This design was run with a modified .lib file in place of the original IHP SG13G2 PDK's. Gate delays, capacitances and power were changed (see the excerpt below), so these are not the results of the original IHP SG13G2. The PDK's .lef, .gds and wire RC files are unchanged.

### config.mk
export PLATFORM = ihp-sg13g2
export DESIGN_NAME = mem_responder
export DESIGN_NICKNAME = d
export VERILOG_FILES = /design/src/rtl/mem_responder.sv
export SDC_FILE = /design/constraint.sdc
export NUM_CORES = 2
export LEC_CHECK = 0
export ABC_AREA = 1
export BUFFER_PORTS_ARGS = -buffer_cell sg13g2_buf_2
export CAP_MARGIN = 20
export CORE_MARGIN = 24
export CORE_UTILIZATION = 30
export DETAILED_ROUTE_END_ITERATION = 8
export GPL_TIMING_DRIVEN = 0
export HOLD_SLACK_MARGIN = 0.15
export LIB_FILES = /design/modified/sg13g2_stdcell_typ_1p20V_25C.lib
export PLACE_DENSITY = 0.44
export REMOVE_ABC_BUFFERS = 1
export SYNTH_ARGS = -nofsm -noshare
export SYNTH_HDL_FRONTEND = slang
export SYNTH_SLANG_ARGS = --single-unit
### constraint.sdc
create_clock -name clk -period 1.6 [get_ports clk]
set_input_delay 0.16 -clock clk [delete_from_list [all_inputs] [get_ports clk]]
set_output_delay 0.16 -clock clk [all_outputs]
set_load 0.05 [all_outputs]
### src/rtl/mem_responder.sv
// Single-port byte memory terminating the control unit's req/ack bus, with
// programmable wait states. Optional write lock below ROM_TOP: MEM_RESPONDER_WRITE_LOCK_EN.
module mem_responder #(
    parameter int unsigned       ADDR_W      = 8,
    parameter int unsigned       WAIT_CYCLES = 1,
    parameter logic [ADDR_W-1:0] ROM_TOP     = 8'h40
) (
    input  logic              clk,
    input  logic              reset,
    input  logic              req,
    input  logic              we,
    input  logic [ADDR_W-1:0] addr,
    input  logic [7:0]        wdata,
    output logic [7:0]        rdata,
    output logic              ack,
    output logic              busy,
    output logic              err
);

    typedef enum logic [1:0] {
        IDLE = 2'd0,
        WAIT = 2'd1,
        RESP = 2'd2
    } state_e;

    localparam int unsigned DEPTH     = 1 << ADDR_W;
    localparam logic [3:0]  WAIT_LOAD = (WAIT_CYCLES > 0) ? 4'(WAIT_CYCLES - 1) : 4'd0;

`ifdef MEM_RESPONDER_WRITE_LOCK_EN
    localparam bit LOCK_EN = 1'b1;
`else
    localparam bit LOCK_EN = 1'b0;
`endif

    state_e              state_q, state_d;
    logic [3:0]          cnt_q, cnt_d;
    logic                we_q, we_d;
    logic [ADDR_W-1:0]   addr_q, addr_d;
    logic [7:0]          wdata_q, wdata_d;
    logic [7:0]          rdata_q, rdata_d;
    logic                enter_resp;
    logic                write_locked;
    logic                commit;

    logic [7:0]          mem [DEPTH];

    // The *_d request fields are the transaction's own values on the RESP-entry
    // edge in both paths: freshly captured (no wait states) or held from accept.
    always_comb begin
        // NOTE: every signal driven here gets a default first, so no path can infer a latch.
        state_d    = state_q;
        cnt_d      = cnt_q;
        we_d       = we_q;
        addr_d     = addr_q;
        wdata_d    = wdata_q;
        enter_resp = 1'b0;

        unique case (state_q)
            IDLE: begin
                if (req) begin
                    we_d    = we;
                    addr_d  = addr;
                    wdata_d = wdata;
                    if (WAIT_CYCLES == 0) begin
                        state_d    = RESP;
                        enter_resp = 1'b1;
                    end else begin
                        state_d = WAIT;
                        cnt_d   = WAIT_LOAD;
                    end
                end
            end
            WAIT: begin
                if (cnt_q == 4'd0) begin
                    state_d    = RESP;
                    enter_resp = 1'b1;
                end else begin
                    cnt_d = cnt_q - 4'd1;
                end
            end
            RESP: begin
                state_d = IDLE;
            end
            default: begin
                state_d = IDLE;
            end
        endcase
    end

    assign write_locked = LOCK_EN && (addr_d < ROM_TOP);
    assign commit       = enter_resp && we_d && !write_locked;

    always_comb begin
        rdata_d = rdata_q;
        if (enter_resp && !we_d) begin
            rdata_d = mem[addr_d];
        end
    end

    // NOTE: sequential state uses non-blocking assignments so every register
    // samples pre-edge values regardless of block ordering.
    always_ff @(posedge clk or negedge reset) begin
        if (!reset) begin
            state_q <= IDLE;
            cnt_q   <= 4'd0;
            we_q    <= 1'b0;
            addr_q  <= '0;
            wdata_q <= 8'h00;
            rdata_q <= 8'h00;
        end else begin
            state_q <= state_d;
            cnt_q   <= cnt_d;
            we_q    <= we_d;
            addr_q  <= addr_d;
            wdata_q <= wdata_d;
            rdata_q <= rdata_d;
        end
    end

    // NOTE: the storage array has no reset so it maps onto RAM; contents
    // survive reset, and a write is blocked while reset is asserted.
    always_ff @(posedge clk) begin
        if (commit && reset) begin
            mem[addr_d] <= wdata_d;
        end
    end

    assign rdata = rdata_q;
    assign ack   = (state_q == RESP);
    assign busy  = (state_q != IDLE);

`ifdef MEM_RESPONDER_WRITE_LOCK_EN
    assign err = (state_q == RESP) && we_q && (addr_q < ROM_TOP);
`else
    assign err = 1'b0;
`endif

endmodule

### ihp-sg13g2_excerpts/config.mk
# Some lines of ihp-sg13g2/config.mk
# A value set with ?= is a default, which the design's own settings replace.
export DONT_USE_CELLS += \
sg13g2_lgcp_1 \
sg13g2_sighold \
sg13g2_slgcp_1 \
sg13g2_dfrbp_2
export CORE_MARGIN ?= 17.5
export PLACE_DENSITY ?= 0.65
export MIN_ROUTING_LAYER    ?= Metal2
export MAX_ROUTING_LAYER    ?= Metal5
### ihp-sg13g2_excerpts/tech.lef
# Some lines of ihp-sg13g2/lef/sg13g2_tech.lef
LAYER Metal1
  TYPE ROUTING ;
  DIRECTION HORIZONTAL ;
  PITCH 0.42 ;
  WIDTH 0.16 ;
END Metal1
LAYER Metal2
  TYPE ROUTING ;
  DIRECTION VERTICAL ;
  PITCH 0.48 ;
  WIDTH 0.20 ;
END Metal2
LAYER Metal3
  TYPE ROUTING ;
  DIRECTION HORIZONTAL ;
  PITCH 0.42 ;
  WIDTH 0.20 ;
END Metal3
LAYER Metal4
  TYPE ROUTING ;
  DIRECTION VERTICAL ;
  PITCH 0.48 ;
  WIDTH 0.20 ;
END Metal4
LAYER Metal5
  TYPE ROUTING ;
  DIRECTION HORIZONTAL ;
  PITCH 0.42 ;
  WIDTH 0.20 ;
END Metal5
# Some lines of ihp-sg13g2/lef/sg13g2_stdcell.lef
SITE CoreSite
  CLASS CORE ;
  SIZE 0.48 BY 3.78 ;
END CoreSite
### ihp-sg13g2_excerpts/setRC.tcl
# Some lines of ihp-sg13g2/setRC.tcl
# kohm/um and pF/um, for estimates until the routed wires are extracted.
set_layer_rc -layer Metal2 -resistance 2.53519E-03 -capacitance 1.69121E-04
set_layer_rc -layer Metal3 -resistance 1.54329E-03 -capacitance 1.82832E-04
set_layer_rc -layer Metal4 -resistance 6.31424E-04 -capacitance 1.66454E-04
set_layer_rc -layer Metal5 -resistance 6.84051E-04 -capacitance 8.57431E-05
set_wire_rc -signal -resistance 2.07259E-03 -capacitance 1.73072E-04
set_wire_rc -clock -resistance 2.48603E-03 -capacitance 1.44812E-04
### ihp-sg13g2_excerpts/modified/cells.lib
/* modified .lib (not the original values) */
/* An excerpt, not the whole library; the values are the modified ones that the flow read. It holds,
   for a selection of cell families, the type with the most total area after synthesis. It also
   covers part of the worst setup path after synthesis. Delay tables are given for some arcs of that
   path, cut to the rows and columns near its slews and loads. Further tables are examples, with
   their first few index points only. Other cells, attributes and tables are omitted. */
/* /design/modified/sg13g2_stdcell_typ_1p20V_25C.lib (modified) */
library (sg13g2_stdcell_typ_1p20V_25C) {
  delay_model : table_lookup;
  capacitive_load_unit (1,pf);
  leakage_power_unit : "1pW";
  time_unit : "1ns";
  voltage_unit : "1V";
  input_threshold_pct_fall : 50;
  input_threshold_pct_rise : 50;
  nom_voltage : 1.2;
  output_threshold_pct_fall : 50;
  output_threshold_pct_rise : 50;
  slew_lower_threshold_pct_fall : 20;
  slew_lower_threshold_pct_rise : 20;
  slew_upper_threshold_pct_fall : 80;
  slew_upper_threshold_pct_rise : 80;
  power_lut_template (POWER_7x7ds1) {
    variable_1 : input_transition_time;
    variable_2 : total_output_net_capacitance;
  }
  lu_table_template (TIMING_DELAY_7x7ds1) {
    variable_1 : input_net_transition;
    variable_2 : total_output_net_capacitance;
  }
  power_lut_template (passive_POWER_7x1ds1) {
    variable_1 : input_transition_time;
  }
  cell (sg13g2_a21oi_1) {
    area : 9.072;
    cell_leakage_power : 85.8578;
    pin (Y) {
      direction : "output";
      function : "!((A1*A2)+B1)";
      max_capacitance : 0.3;
    }
    pin (A1) {
      direction : "input";
      capacitance : 0.00253169;
    }
    pin (A2) {
      direction : "input";
      capacitance : 0.00256157;
    }
    pin (B1) {
      direction : "input";
      capacitance : 0.00241776;
    }
  }
  cell (sg13g2_a21oi_2) {
    area : 14.5152;
    pin (Y) {
      direction : "output";
      function : "!((A1*A2)+B1)";
      max_capacitance : 0.6;
      timing () {
        related_pin : "A1";
        timing_sense : negative_unate;
        timing_type : combinational;
        cell_fall (TIMING_DELAY_7x7ds1) {
          index_1 ("0.0186, 0.0966");
          index_2 ("0.001, 0.0468");
          values ( \
            "0.0231005, 0.0855226", \
            "0.0407833, 0.112422" \
          );
        }
      }
    }
    pin (A1) {
      direction : "input";
      capacitance : 0.00488295;
    }
    pin (A2) {
      direction : "input";
      capacitance : 0.00510744;
    }
    pin (B1) {
      direction : "input";
      capacitance : 0.00473769;
    }
  }
  cell (sg13g2_buf_8) {
    area : 23.5872;
    cell_leakage_power : 623.421;
    pin (X) {
      direction : "output";
      function : "A";
      max_capacitance : 2.4;
      timing () {
        related_pin : "A";
        timing_sense : positive_unate;
        timing_type : combinational;
        cell_rise (TIMING_DELAY_7x7ds1) {
          index_1 ("0.0186, 0.0966");
          index_2 ("0.001, 0.1872, 0.312");
          values ( \
            "0.0430202, 0.0991075, 0.132885", \
            "0.0721324, 0.129125, 0.162788" \
          );
        }
        cell_fall (TIMING_DELAY_7x7ds1) {
          index_1 ("0.0186, 0.0966, 0.174");
          index_2 ("0.001, 0.1872");
          values ( \
            "0.0485414, 0.0990097", \
            "0.0771525, 0.128552", \
            "0.0962015, 0.149268" \
          );
        }
      }
    }
    pin (A) {
      direction : "input";
      capacitance : 0.00907973;
    }
  }
  cell (sg13g2_dfrbpq_1) {
    area : 48.9888;
    cell_leakage_power : 357.361;
    pin (Q) {
      direction : "output";
      function : "IQ";
      max_capacitance : 0.3;
      timing () {
        related_pin : "CLK";
        timing_sense : non_unate;
        timing_type : rising_edge;
        cell_fall (TIMING_DELAY_7x7ds1) {
          index_1 ("0.0186, 0.0966, 0.174");
          index_2 ("0.001, 0.0234");
          values ( \
            "0.152742, 0.207027", \
            "0.189975, 0.244384", \
            "0.215005, 0.269386" \
          );
        }
      }
    }
    pin (CLK) {
      direction : "input";
      capacitance : 0.0026035;
      internal_power () {
        rise_power (passive_POWER_7x1ds1) {
          index_1 ("0.0186, 0.0966");
          values ( \
            "0.0106049, 0.0102341" \
          );
        }
      }
    }
    pin (D) {
      direction : "input";
      capacitance : 0.00133444;
    }
    pin (RESET_B) {
      direction : "input";
      capacitance : 0.00478146;
    }
    ff (IQ,IQN) {
      clear : "RESET_B'";
      clocked_on : "CLK";
      next_state : "D";
    }
  }
  cell (sg13g2_inv_1) {
    area : 5.4432;
    cell_leakage_power : 69.9336;
    pin (Y) {
      direction : "output";
      function : "!(A)";
      max_capacitance : 0.3;
    }
    pin (A) {
      direction : "input";
      capacitance : 0.00215059;
    }
  }
  cell (sg13g2_inv_8) {
    area : 18.144;
    pin (Y) {
      direction : "output";
      function : "!(A)";
      max_capacitance : 2.4;
      timing () {
        related_pin : "A";
        timing_sense : negative_unate;
        timing_type : combinational;
        cell_rise (TIMING_DELAY_7x7ds1) {
          index_1 ("0.0186, 0.0966");
          index_2 ("0.001, 0.1872");
          values ( \
            "0.0096357, 0.0499305", \
            "0.0177293, 0.0749388" \
          );
        }
      }
    }
    pin (A) {
      direction : "input";
      capacitance : 0.016838;
    }
  }
  cell (sg13g2_mux2_1) {
    area : 18.144;
    cell_leakage_power : 145.34;
    pin (X) {
      direction : "output";
      function : "(!S*A0)+(S*A1)";
      max_capacitance : 0.3;
      timing () {
        related_pin : "A0";
        timing_sense : positive_unate;
        timing_type : combinational;
        cell_rise (TIMING_DELAY_7x7ds1) {
          index_1 ("0.0186, 0.0966");
          index_2 ("0.001, 0.0234, 0.039");
          values ( \
            "0.0590995, 0.111927, 0.145133", \
            "0.0856657, 0.138743, 0.172021" \
          );
        }
      }
      internal_power () {
        related_pin : "S";
        rise_power (POWER_7x7ds1) {
          index_1 ("0.0186, 0.0966");
          index_2 ("0.001, 0.0234");
          values ( \
            "0.00717065, 0.00747132", \
            "0.00709849, 0.00738392" \
          );
        }
      }
    }
    pin (A0) {
      direction : "input";
      capacitance : 0.00289177;
    }
    pin (A1) {
      direction : "input";
      capacitance : 0.00299999;
    }
    pin (S) {
      direction : "input";
      capacitance : 0.00525232;
    }
  }
  cell (sg13g2_nand2_2) {
    area : 10.8864;
    cell_leakage_power : 94.751;
    pin (Y) {
      direction : "output";
      function : "!(A*B)";
      max_capacitance : 0.6;
      timing () {
        related_pin : "B";
        timing_sense : negative_unate;
        timing_type : combinational;
        cell_fall (TIMING_DELAY_7x7ds1) {
          index_1 ("0.0186, 0.0966");
          index_2 ("0.001, 0.0468");
          values ( \
            "0.0372292, 0.147835", \
            "0.0636646, 0.18887" \
          );
        }
      }
    }
    pin (A) {
      direction : "input";
      capacitance : 0.00424963;
    }
    pin (B) {
      direction : "input";
      capacitance : 0.00434198;
    }
  }
  cell (sg13g2_nor2_1) {
    area : 7.2576;
    cell_leakage_power : 97.8497;
    pin (Y) {
      direction : "output";
      function : "!(A+B)";
      max_capacitance : 0.3;
      timing () {
        related_pin : "B";
        timing_sense : negative_unate;
        timing_type : combinational;
        cell_fall (TIMING_DELAY_7x7ds1) {
          index_1 ("0.0186, 0.0966, 0.174");
          index_2 ("0.001, 0.0234");
          values ( \
            "0.0140408, 0.047194", \
            "0.0276458, 0.0766598", \
            "0.0349079, 0.0986605" \
          );
        }
      }
      internal_power () {
        related_pin : "B";
        rise_power (POWER_7x7ds1) {
          index_1 ("0.0186, 0.0966, 0.174");
          index_2 ("0.001, 0.0234, 0.039");
          values ( \
            "0.00188939, 0.00224278, 0.0022449", \
            "0.00181883, 0.00202853, 0.00205858", \
            "0.00194916, 0.00200982, 0.00202593" \
          );
        }
      }
    }
    pin (A) {
      direction : "input";
      capacitance : 0.00273661;
    }
    pin (B) {
      direction : "input";
      capacitance : 0.00262715;
    }
  }
  cell (sg13g2_o21ai_1) {
    area : 9.072;
    cell_leakage_power : 113.976;
    pin (Y) {
      direction : "output";
      function : "!((A1+A2)*B1)";
      max_capacitance : 0.3;
      timing () {
        related_pin : "A1";
        timing_sense : negative_unate;
        timing_type : combinational;
        cell_rise (TIMING_DELAY_7x7ds1) {
          index_1 ("0.0186, 0.0966");
          index_2 ("0.001, 0.0234");
          values ( \
            "0.0421101, 0.140885", \
            "0.0600694, 0.1613" \
          );
        }
      }
    }
    pin (A1) {
      direction : "input";
      capacitance : 0.00313554;
    }
    pin (A2) {
      direction : "input";
      capacitance : 0.00310676;
    }
    pin (B1) {
      direction : "input";
      capacitance : 0.00298496;
    }
  }
  cell (sg13g2_tiehi) {
    area : 7.2576;
    cell_leakage_power : 37.1623;
    pin (L_HI) {
      direction : "output";
      function : "1";
    }
  }
  cell (sg13g2_xnor2_1) {
    area : 14.5152;
    cell_leakage_power : 136.337;
    pin (Y) {
      direction : "output";
      function : "!(A^B)";
      max_capacitance : 0.3;
      timing () {
        related_pin : "A";
        timing_sense : non_unate;
        timing_type : combinational;
        cell_rise (TIMING_DELAY_7x7ds1) {
          index_1 ("0.0186, 0.0966");
          index_2 ("0.001, 0.0234, 0.039");
          values ( \
            "0.042429, 0.145404, 0.215551", \
            "0.0639115, 0.170495, 0.240926" \
          );
        }
      }
    }
    pin (A) {
      direction : "input";
      capacitance : 0.00427256;
    }
    pin (B) {
      direction : "input";
      capacitance : 0.00386712;
    }
  }
}
The following results are with the modified .lib, not the original.
After elaboration in Yosys (flattened, before gate mapping). Memory sizes are Yosys's and may differ from the RTL's. A register that Yosys moved wholly into a read port is not among the register bits. Cells that the tools add are included.

Bits in registers: 23. Memories: 1. Bits in writable memories: 2048. Output and inout port bits: 11. Bits of input ports: 20.

Memory list: mem (depth 256, bits a word 8, read ports 1, clocked after memory_dff 1, write ports 1, RTL line 45) `logic [7:0] mem [DEPTH];`.

Add/subtract/negate cells: 1. Reduce and logical (&&, ||, !) cells: 11. Multiplexer cells: 16. Equal/unequal tests: 5.

Operator list (count): 2-to-1 mux 8 bit (4); 2-to-1 mux 4 bit (2); one-hot mux 4 bit (2 select lines) (1); 2-to-1 mux 1 bit (6); != test 2 bit (second input constant) (3); zero test 4 bit (1); 2-to-1 mux 2 bit (2); one-hot mux 2 bit (2 select lines) (1); nonzero test 2 bit (2); subtractor 4 x 1 -> 4 bit (second input constant) (1); logical AND 1 bit (3); AND reduction 3 bit (1); == test 2 x 1 -> 1 bit (second input constant) (1); == test 2 bit (second input constant) (1); zero test 1 bit (2); zero test 2 bit (1); AND reduction 2 bit (1).

Depth between registers and ports, before layout.
Depth in word-level cells: 7. Mapped depth: 22.

Worst setup path after synthesis. No wires, ideal clock.

Kind: reg2reg. Start: register state_q[0]. End: register rdata_q[2], in the netlist rdata[2] (read register of mem). Period minus slack after synthesis: 1175 ps. Cell stages (with the launch flop): 23. Buffers on the path: 6. Library setup time: 116 ps. Arrival: 1059 ps. Slack: 425 ps. Cells stage by stage: dfrbpq_1 nor2_2 inv_8 nor2_2 buf_8 nor2b_2 nor2_2 buf_8 nor2_2 buf_8 inv_8 buf_16 buf_16 buf_16 nor2_1 nor2_1 a21oi_1 nor2_2 a21oi_1 nor2_1 nand2_2 nor3_2 a21oi_2.

Cells in the longest elaborated chain, start to end: 4. Elaborated cells between the ends (all ways): 7. Classes of those cells: 1 x eq/ne; 3 x mux; 3 x reduce/logical.

RTL lines: from (decl) (RTL line 35) `state_e state_q, state_d;`; from (signal assigned) (RTL line 111) `state_q <= state_d;`; zero test 2 bit (RTL line 58) `unique case (state_q)`; 2-to-1 mux 1 bit (RTL line 58); zero test 1 bit (RTL line 95) `if (enter_resp && !we_d) begin`; logical AND 1 bit (RTL line 95); to (decl) (RTL line 40) `logic [7:0] rdata_q, rdata_d;`.

Several ways; a longest one is shown, not always the timed one. A chain may end at the register's enable or synchronous reset.

Final worst setup path.
Start: input port reset. End: memory mem[61][3].

Cells in the longest elaborated chain, start to end: 3.

RTL lines: from (decl) (RTL line 9) `input logic reset,`; logical AND 1 bit (RTL line 123) `if (commit && reset) begin`; 2-to-1 mux 1 bit (RTL line 123); 2-to-1 mux 1 bit (implied by the code) (RTL line 124) `mem[addr_d] <= wdata_d;`; to (decl) (RTL line 45).

No other way between the ends.

The excerpt's cells in the synthesized netlist.
Cells by type: dfrbpq_1 (count 2079, area of all instances 101847.7 µm²); mux2_1 (count 1430, area of all instances 25945.9 µm²); nor2_1 (count 1792, area of all instances 13005.6 µm²); a21oi_1 (count 1279, area of all instances 11603.1 µm²); buf_8 (count 271, area of all instances 6392.1 µm²); inv_1 (count 677, area of all instances 3685.0 µm²); nand2_2 (count 240, area of all instances 2612.7 µm²); a21oi_2 (count 8, area of all instances 116.1 µm²); inv_8 (count 2, area of all instances 36.3 µm²); xnor2_1 (count 1, area of all instances 14.5 µm²); o21ai_1 (count 1, area of all instances 9.1 µm²); tiehi (count 1, area of all instances 7.3 µm²); other types (16) (count 1650, area of all instances 19757.2 µm²); all cells (count 9431, area of all instances 185032.7 µm²).

Slew, load and delay along the worst setup path after synthesis. No wires, ideal clock.

Kind: reg2reg. Launch clock arrival: 0.0000 ns.

Arc by arc: dfrbpq_1 (pins CLK to Q, edges rise to fall, slew at the input 0.0000 ns, output load 0.0098 pF, arc delay 0.1653 ns, output arrival 0.1653 ns); nor2_2 (pins A to Y, edges fall to rise, slew at the input 0.0394 ns, output load 0.0247 pF, arc delay 0.0756 ns, output arrival 0.2409 ns); inv_8 (pins A to Y, edges rise to fall, slew at the input 0.0766 ns, output load 0.0674 pF, arc delay 0.0327 ns, output arrival 0.2735 ns); nor2_2 (pins B to Y, edges fall to rise, slew at the input 0.0242 ns, output load 0.0092 pF, arc delay 0.0371 ns, output arrival 0.3106 ns); buf_8 (pins A to X, edges rise to rise, slew at the input 0.0362 ns, output load 0.0366 pF, arc delay 0.0604 ns, output arrival 0.3710 ns); nor2b_2 (pins A to Y, edges rise to fall, slew at the input 0.0249 ns, output load 0.0049 pF, arc delay 0.0170 ns, output arrival 0.3880 ns); nor2_2 (pins B to Y, edges fall to rise, slew at the input 0.0165 ns, output load 0.0092 pF, arc delay 0.0355 ns, output arrival 0.4235 ns); buf_8 (pins A to X, edges rise to rise, slew at the input 0.0355 ns, output load 0.0269 pF, arc delay 0.0572 ns, output arrival 0.4807 ns); nor2_2 (pins B to Y, edges rise to fall, slew at the input 0.0212 ns, output load 0.0089 pF, arc delay 0.0195 ns, output arrival 0.5002 ns); buf_8 (pins A to X, edges fall to fall, slew at the input 0.0198 ns, output load 0.0432 pF, arc delay 0.0604 ns, output arrival 0.5606 ns); inv_8 (pins A to Y, edges fall to rise, slew at the input 0.0244 ns, output load 0.0184 pF, arc delay 0.0141 ns, output arrival 0.5747 ns); buf_16 (pins A to X, edges rise to rise, slew at the input 0.0108 ns, output load 0.0788 pF, arc delay 0.0520 ns, output arrival 0.6267 ns); buf_16 (pins A to X, edges rise to rise, slew at the input 0.0254 ns, output load 0.1286 pF, arc delay 0.0651 ns, output arrival 0.6919 ns); buf_16 (pins A to X, edges rise to rise, slew at the input 0.0352 ns, output load 0.0269 pF, arc delay 0.0532 ns, output arrival 0.7451 ns); nor2_1 (pins B to Y, edges rise to fall, slew at the input 0.0165 ns, output load 0.0026 pF, arc delay 0.0160 ns, output arrival 0.7611 ns); nor2_1 (pins B to Y, edges fall to rise, slew at the input 0.0121 ns, output load 0.0026 pF, arc delay 0.0275 ns, output arrival 0.7886 ns); a21oi_1 (pins A2 to Y, edges rise to fall, slew at the input 0.0253 ns, output load 0.0049 pF, arc delay 0.0402 ns, output arrival 0.8288 ns); nor2_2 (pins B to Y, edges fall to rise, slew at the input 0.0319 ns, output load 0.0025 pF, arc delay 0.0252 ns, output arrival 0.8539 ns); a21oi_1 (pins A1 to Y, edges rise to fall, slew at the input 0.0200 ns, output load 0.0026 pF, arc delay 0.0298 ns, output arrival 0.8838 ns); nor2_1 (pins B to Y, edges fall to rise, slew at the input 0.0234 ns, output load 0.0045 pF, arc delay 0.0370 ns, output arrival 0.9208 ns); nand2_2 (pins B to Y, edges rise to fall, slew at the input 0.0362 ns, output load 0.0052 pF, arc delay 0.0536 ns, output arrival 0.9743 ns); nor3_2 (pins B to Y, edges fall to rise, slew at the input 0.0347 ns, output load 0.0048 pF, arc delay 0.0557 ns, output arrival 1.0300 ns); a21oi_2 (pins A1 to Y, edges rise to fall, slew at the input 0.0441 ns, output load 0.0013 pF, arc delay 0.0294 ns, output arrival 1.0594 ns).

Arrival: 1.0594 ns. Required time: 1.4839 ns. Slack: 0.4245 ns.

The following results are with the modified .lib, not the original.
==> flow_summary_export.csv <==
group,metric,value,unit
run_status,status,"complete, but fails checks",
run_status,failed_checks,"setup timing",
worst_setup_path,crit_path_end_kind,"flip-flop",
detailed_routing,drt_iter0_markers,4343,
worst_setup_path,cp-start-kind,"input port",
worst_setup_path,slowest_delay,320,ps
worst_hold_path,hold_path.class,"reg2reg",
synth,netlist_instances,9431,
timing,finalSetupViolations,2058,
synth,synth_seq_area_share,55.0,%
detailed_routing,drc,0,
floorplanning,io_pins,31,
floorplanning,dieHeight,833,µm
cts,cts_tree,"done",
timing,drv_fanout,0,
cts,clock-root-buffer,"buf_16",
synth,yosysWarnings,1,
cells_and_area,layout.nets,12500,
timing,min_period_over_period,126,%
power,power_density,550,nW/µm²
cells_and_area,layout.cells.non_filler,12500,
cells_and_area,layout_commonest_cell,"dfrbpq_1",
cts,h-tree-depth,6,
worst_setup_path,slowest_stage,"buf_1",
place,dp_hpwl,406000,µm
worst_setup_path,cp_cell_sequence,"buf_2 > buf_1 > buf_1 > buf_1 > buf_1 > nand3_1 > nor2_2 > inv_4 > nor2_2 > buf_8 > buf_1 > buf_8 > nand2_2 > buf_2 > mux2_1",
floorplanning,rows,207,
detailed_routing,drtPass1Iterations,5,
detailed_routing,drt.antenna.violating_nets,0,
timing,max_slew_margin,82.6,%
grt,grtUsageTotal,9.69,%
floorplanning,die_x,833,µm
cts,cts_buffer_depth,4,
timing,timing.fmax,495,MHz
timing,tightestPinTransition,436,ps
cells_and_area,mostFrequentLayoutCells,"dfrbpq_1 (2077), tiehi (2048), nor2_1 (1647)",
place,place_congestion,0.424,
worst_setup_path,crit_top_cell,"buf_1",
worst_setup_path,cp_top_family,"buffers and inverters",
cells_and_area,drive_above_1_share,15.9,%
timing,final.min_clock_period,2020,ps
floorplanning,nWellTaps,0,
synth,synth-seq-cells,2079,
synth,synthFlopType,"dfrbpq_1",
detailed_routing,wire_per_inst,43.3,µm
worst_setup_path,cp_max_fo,8,
worst_setup_path,crit_buf_inv,10,
synth,ys_types,28,
detailed_routing,vias,75200,
grt,antenna_found_initial,16,
synth,synth_area_per_cell,19.6,µm²
power,ir_drop,18.4,mV
cts,clk_pin_slew,20,ps
worst_setup_path,arrival,2240,ps
place,io_buffers,29,
worst_setup_path,crit_required,1820,ps
cells_and_area,syn2layout_area_growth,21.0,%
synth,syn_area,185000,µm²
grt,grt_pass1_vias,76900,
timing,clock_skew,12.8,ps
floorplanning,die_area,695000,µm²
timing,hold_viol_final,0,
timing,setup_ws,-422,ps
timing,rsz0062_at_grt,"true",
floorplanning,start_util,30.1,%
worst_setup_path,crit_type,"in2reg",
detailed_routing,routed_wl,541000,µm
power,p_leak,17000,nW
grt,grt_first_pass_wirelength,732000,µm
timing,fin_tns_setup,-569530,ps
timing,slew_viol_final,0,
floorplanning,core_area,614000,µm²
cts,numCtsBuffers,333,
detailed_routing,via_per_inst,6.01,
flow_run,drv_cap,0,
cts,cts_num_sinks,2079,
grt,grt_max_degree,9,
cts,clock_latency,350,ps
grt,grt_overflow,0,
place,place_inst,11800,
-- metal layers --
layer / wire, µm / up-vias / global-route usage (%) / share of wire (%)
Metal4: 21200 / 28 / 0.432 / 3.9
Metal5: 334 / - / 0 / 0.062
Metal1: - / 37500 / - / -
Metal3: 243000 / 1930 / 15.9 / 45
Metal2: 277000 / 35700 / 23.0 / 51
-- final cells by class --
cell class                 instances  area (µm²)
antenna                            2        10.9
clock buffer                     362       16400
fill                           38200      391000
inverter                         703        4060
multi-input combinational       5699       64900
sequential                      2079      102000
tie                             2049       14900
timing repair buffer            1609       21800
-- registers in the layout (all words and copies together), names as in the netlist --
register	count
addr_q	8
cnt_q	4
mem	2048
rdata	8
state_q	2
wdata_q	8
we_q	1
-- cells in the mapped netlist, types with 8 or more instances --
library cell | n | share of area [%]
dfrbpq_1 | 2079 | 55
nor2_1 | 1792 | 7.0
mux2_1 | 1430 | 14
a21oi_1 | 1279 | 6.3
a22oi_1 | 715 | 4.2
inv_1 | 677 | 2.0
buf_2 | 298 | 1.5
buf_8 | 271 | 3.5
buf_4 | 247 | 1.9
nand2_2 | 240 | 1.4
nor3_1 | 90 | 0.44
buf_1 | 74 | 0.29
nor2_2 | 71 | 0.42
buf_16 | 58 | 1.4
nand2_1 | 37 | 0.15
nor3_2 | 22 | 0.19
inv_2 | 19 | 0.075
nor2b_1 | 10 | 0.049
a21oi_2 | 8 | 0.063
-- where the power goes --
group / internal (W) / total [W] / switching, W
sequential: 0.0677 / 0.0681 / 0.000402
clock: 0.0181 / 0.0352 / 0.0171
combinational: 0.00406 / 0.0198 / 0.0157
-- logic make-up after synthesis --
logic type | Yosys count | share of synthesized area [%]
buffers and inverters | 1651 | 10.7
multiplexers | 1430 | 14.0
AND/OR/NAND/NOR | 2264 | 9.70
other | 2 | 0.00784
AO/OA/AOI/OAI | 2004 | 10.5
XOR/XNOR | 1 | 0.00784
flip-flops | 2079 | 55.0
-- final timing paths --
check,cells after the start,slack (ps),from,endpoint
worst min register to register,2,240,mem[6][5],mem[6][5]
worst max register to register,25,-290,state_q[0],mem[38][5]
max in group asynchronous,5,580,reset,cnt_q[0]
worst min-delay path,2,240,mem[6][5],mem[6][5]
worst max-delay path,15,-420,reset,mem[61][3]
min in group asynchronous,2,430,reset,addr_q[1]
-- worst reg2reg max path, stage by stage (launching register included) --
cell,delay [ps]
dfrbpq_2,180
nor2_2,50
buf_8,80
inv_8,40
nor3_2,50
nor2_2,40
buf_8,60
buf_16,60
buf_16,60
nor2_2,110
buf_8,100
buf_16,60
buf_16,50
inv_16,20
buf_16,60
buf_16,60
buf_16,60
nor2_2,50
inv_4,30
nor2_2,70
buf_16,80
buf_8,60
buf_8,60
nand2_2,70
buf_1,120
mux2_1,120
-- metrics by stage --
stage / cell area (µm²) / util, % / power, W / hold slack [ps] / setup slack, ps
global route: 224000 / 36.4 / 0.127 / 177 / -471
detailed placement: 193000 / 31.4 / 0.0860 / 234 / -3590
floorplan: 184000 / - / 0.0748 / 227 / -2690
CTS: 220000 / 35.8 / 0.123 / 153 / -393
global placement: 184000 / 30.0 / 0.0797 / 233 / -13780
finish: 224000 / 36.4 / 0.123 / 238 / -422
-- timing repair --
action / in CTS / in global routing
pin swaps: 152 / 124
hold buffers: 28 / 0
endpoints found under the hold margin: 49 / 0
endpoints found under the setup margin: 2067 / 2062
setup buffers: 247 / 129
resized for setup: 1513 / 433
cloned: 0 / 0
No activity file was read; power rests on OpenSTA's default activity.
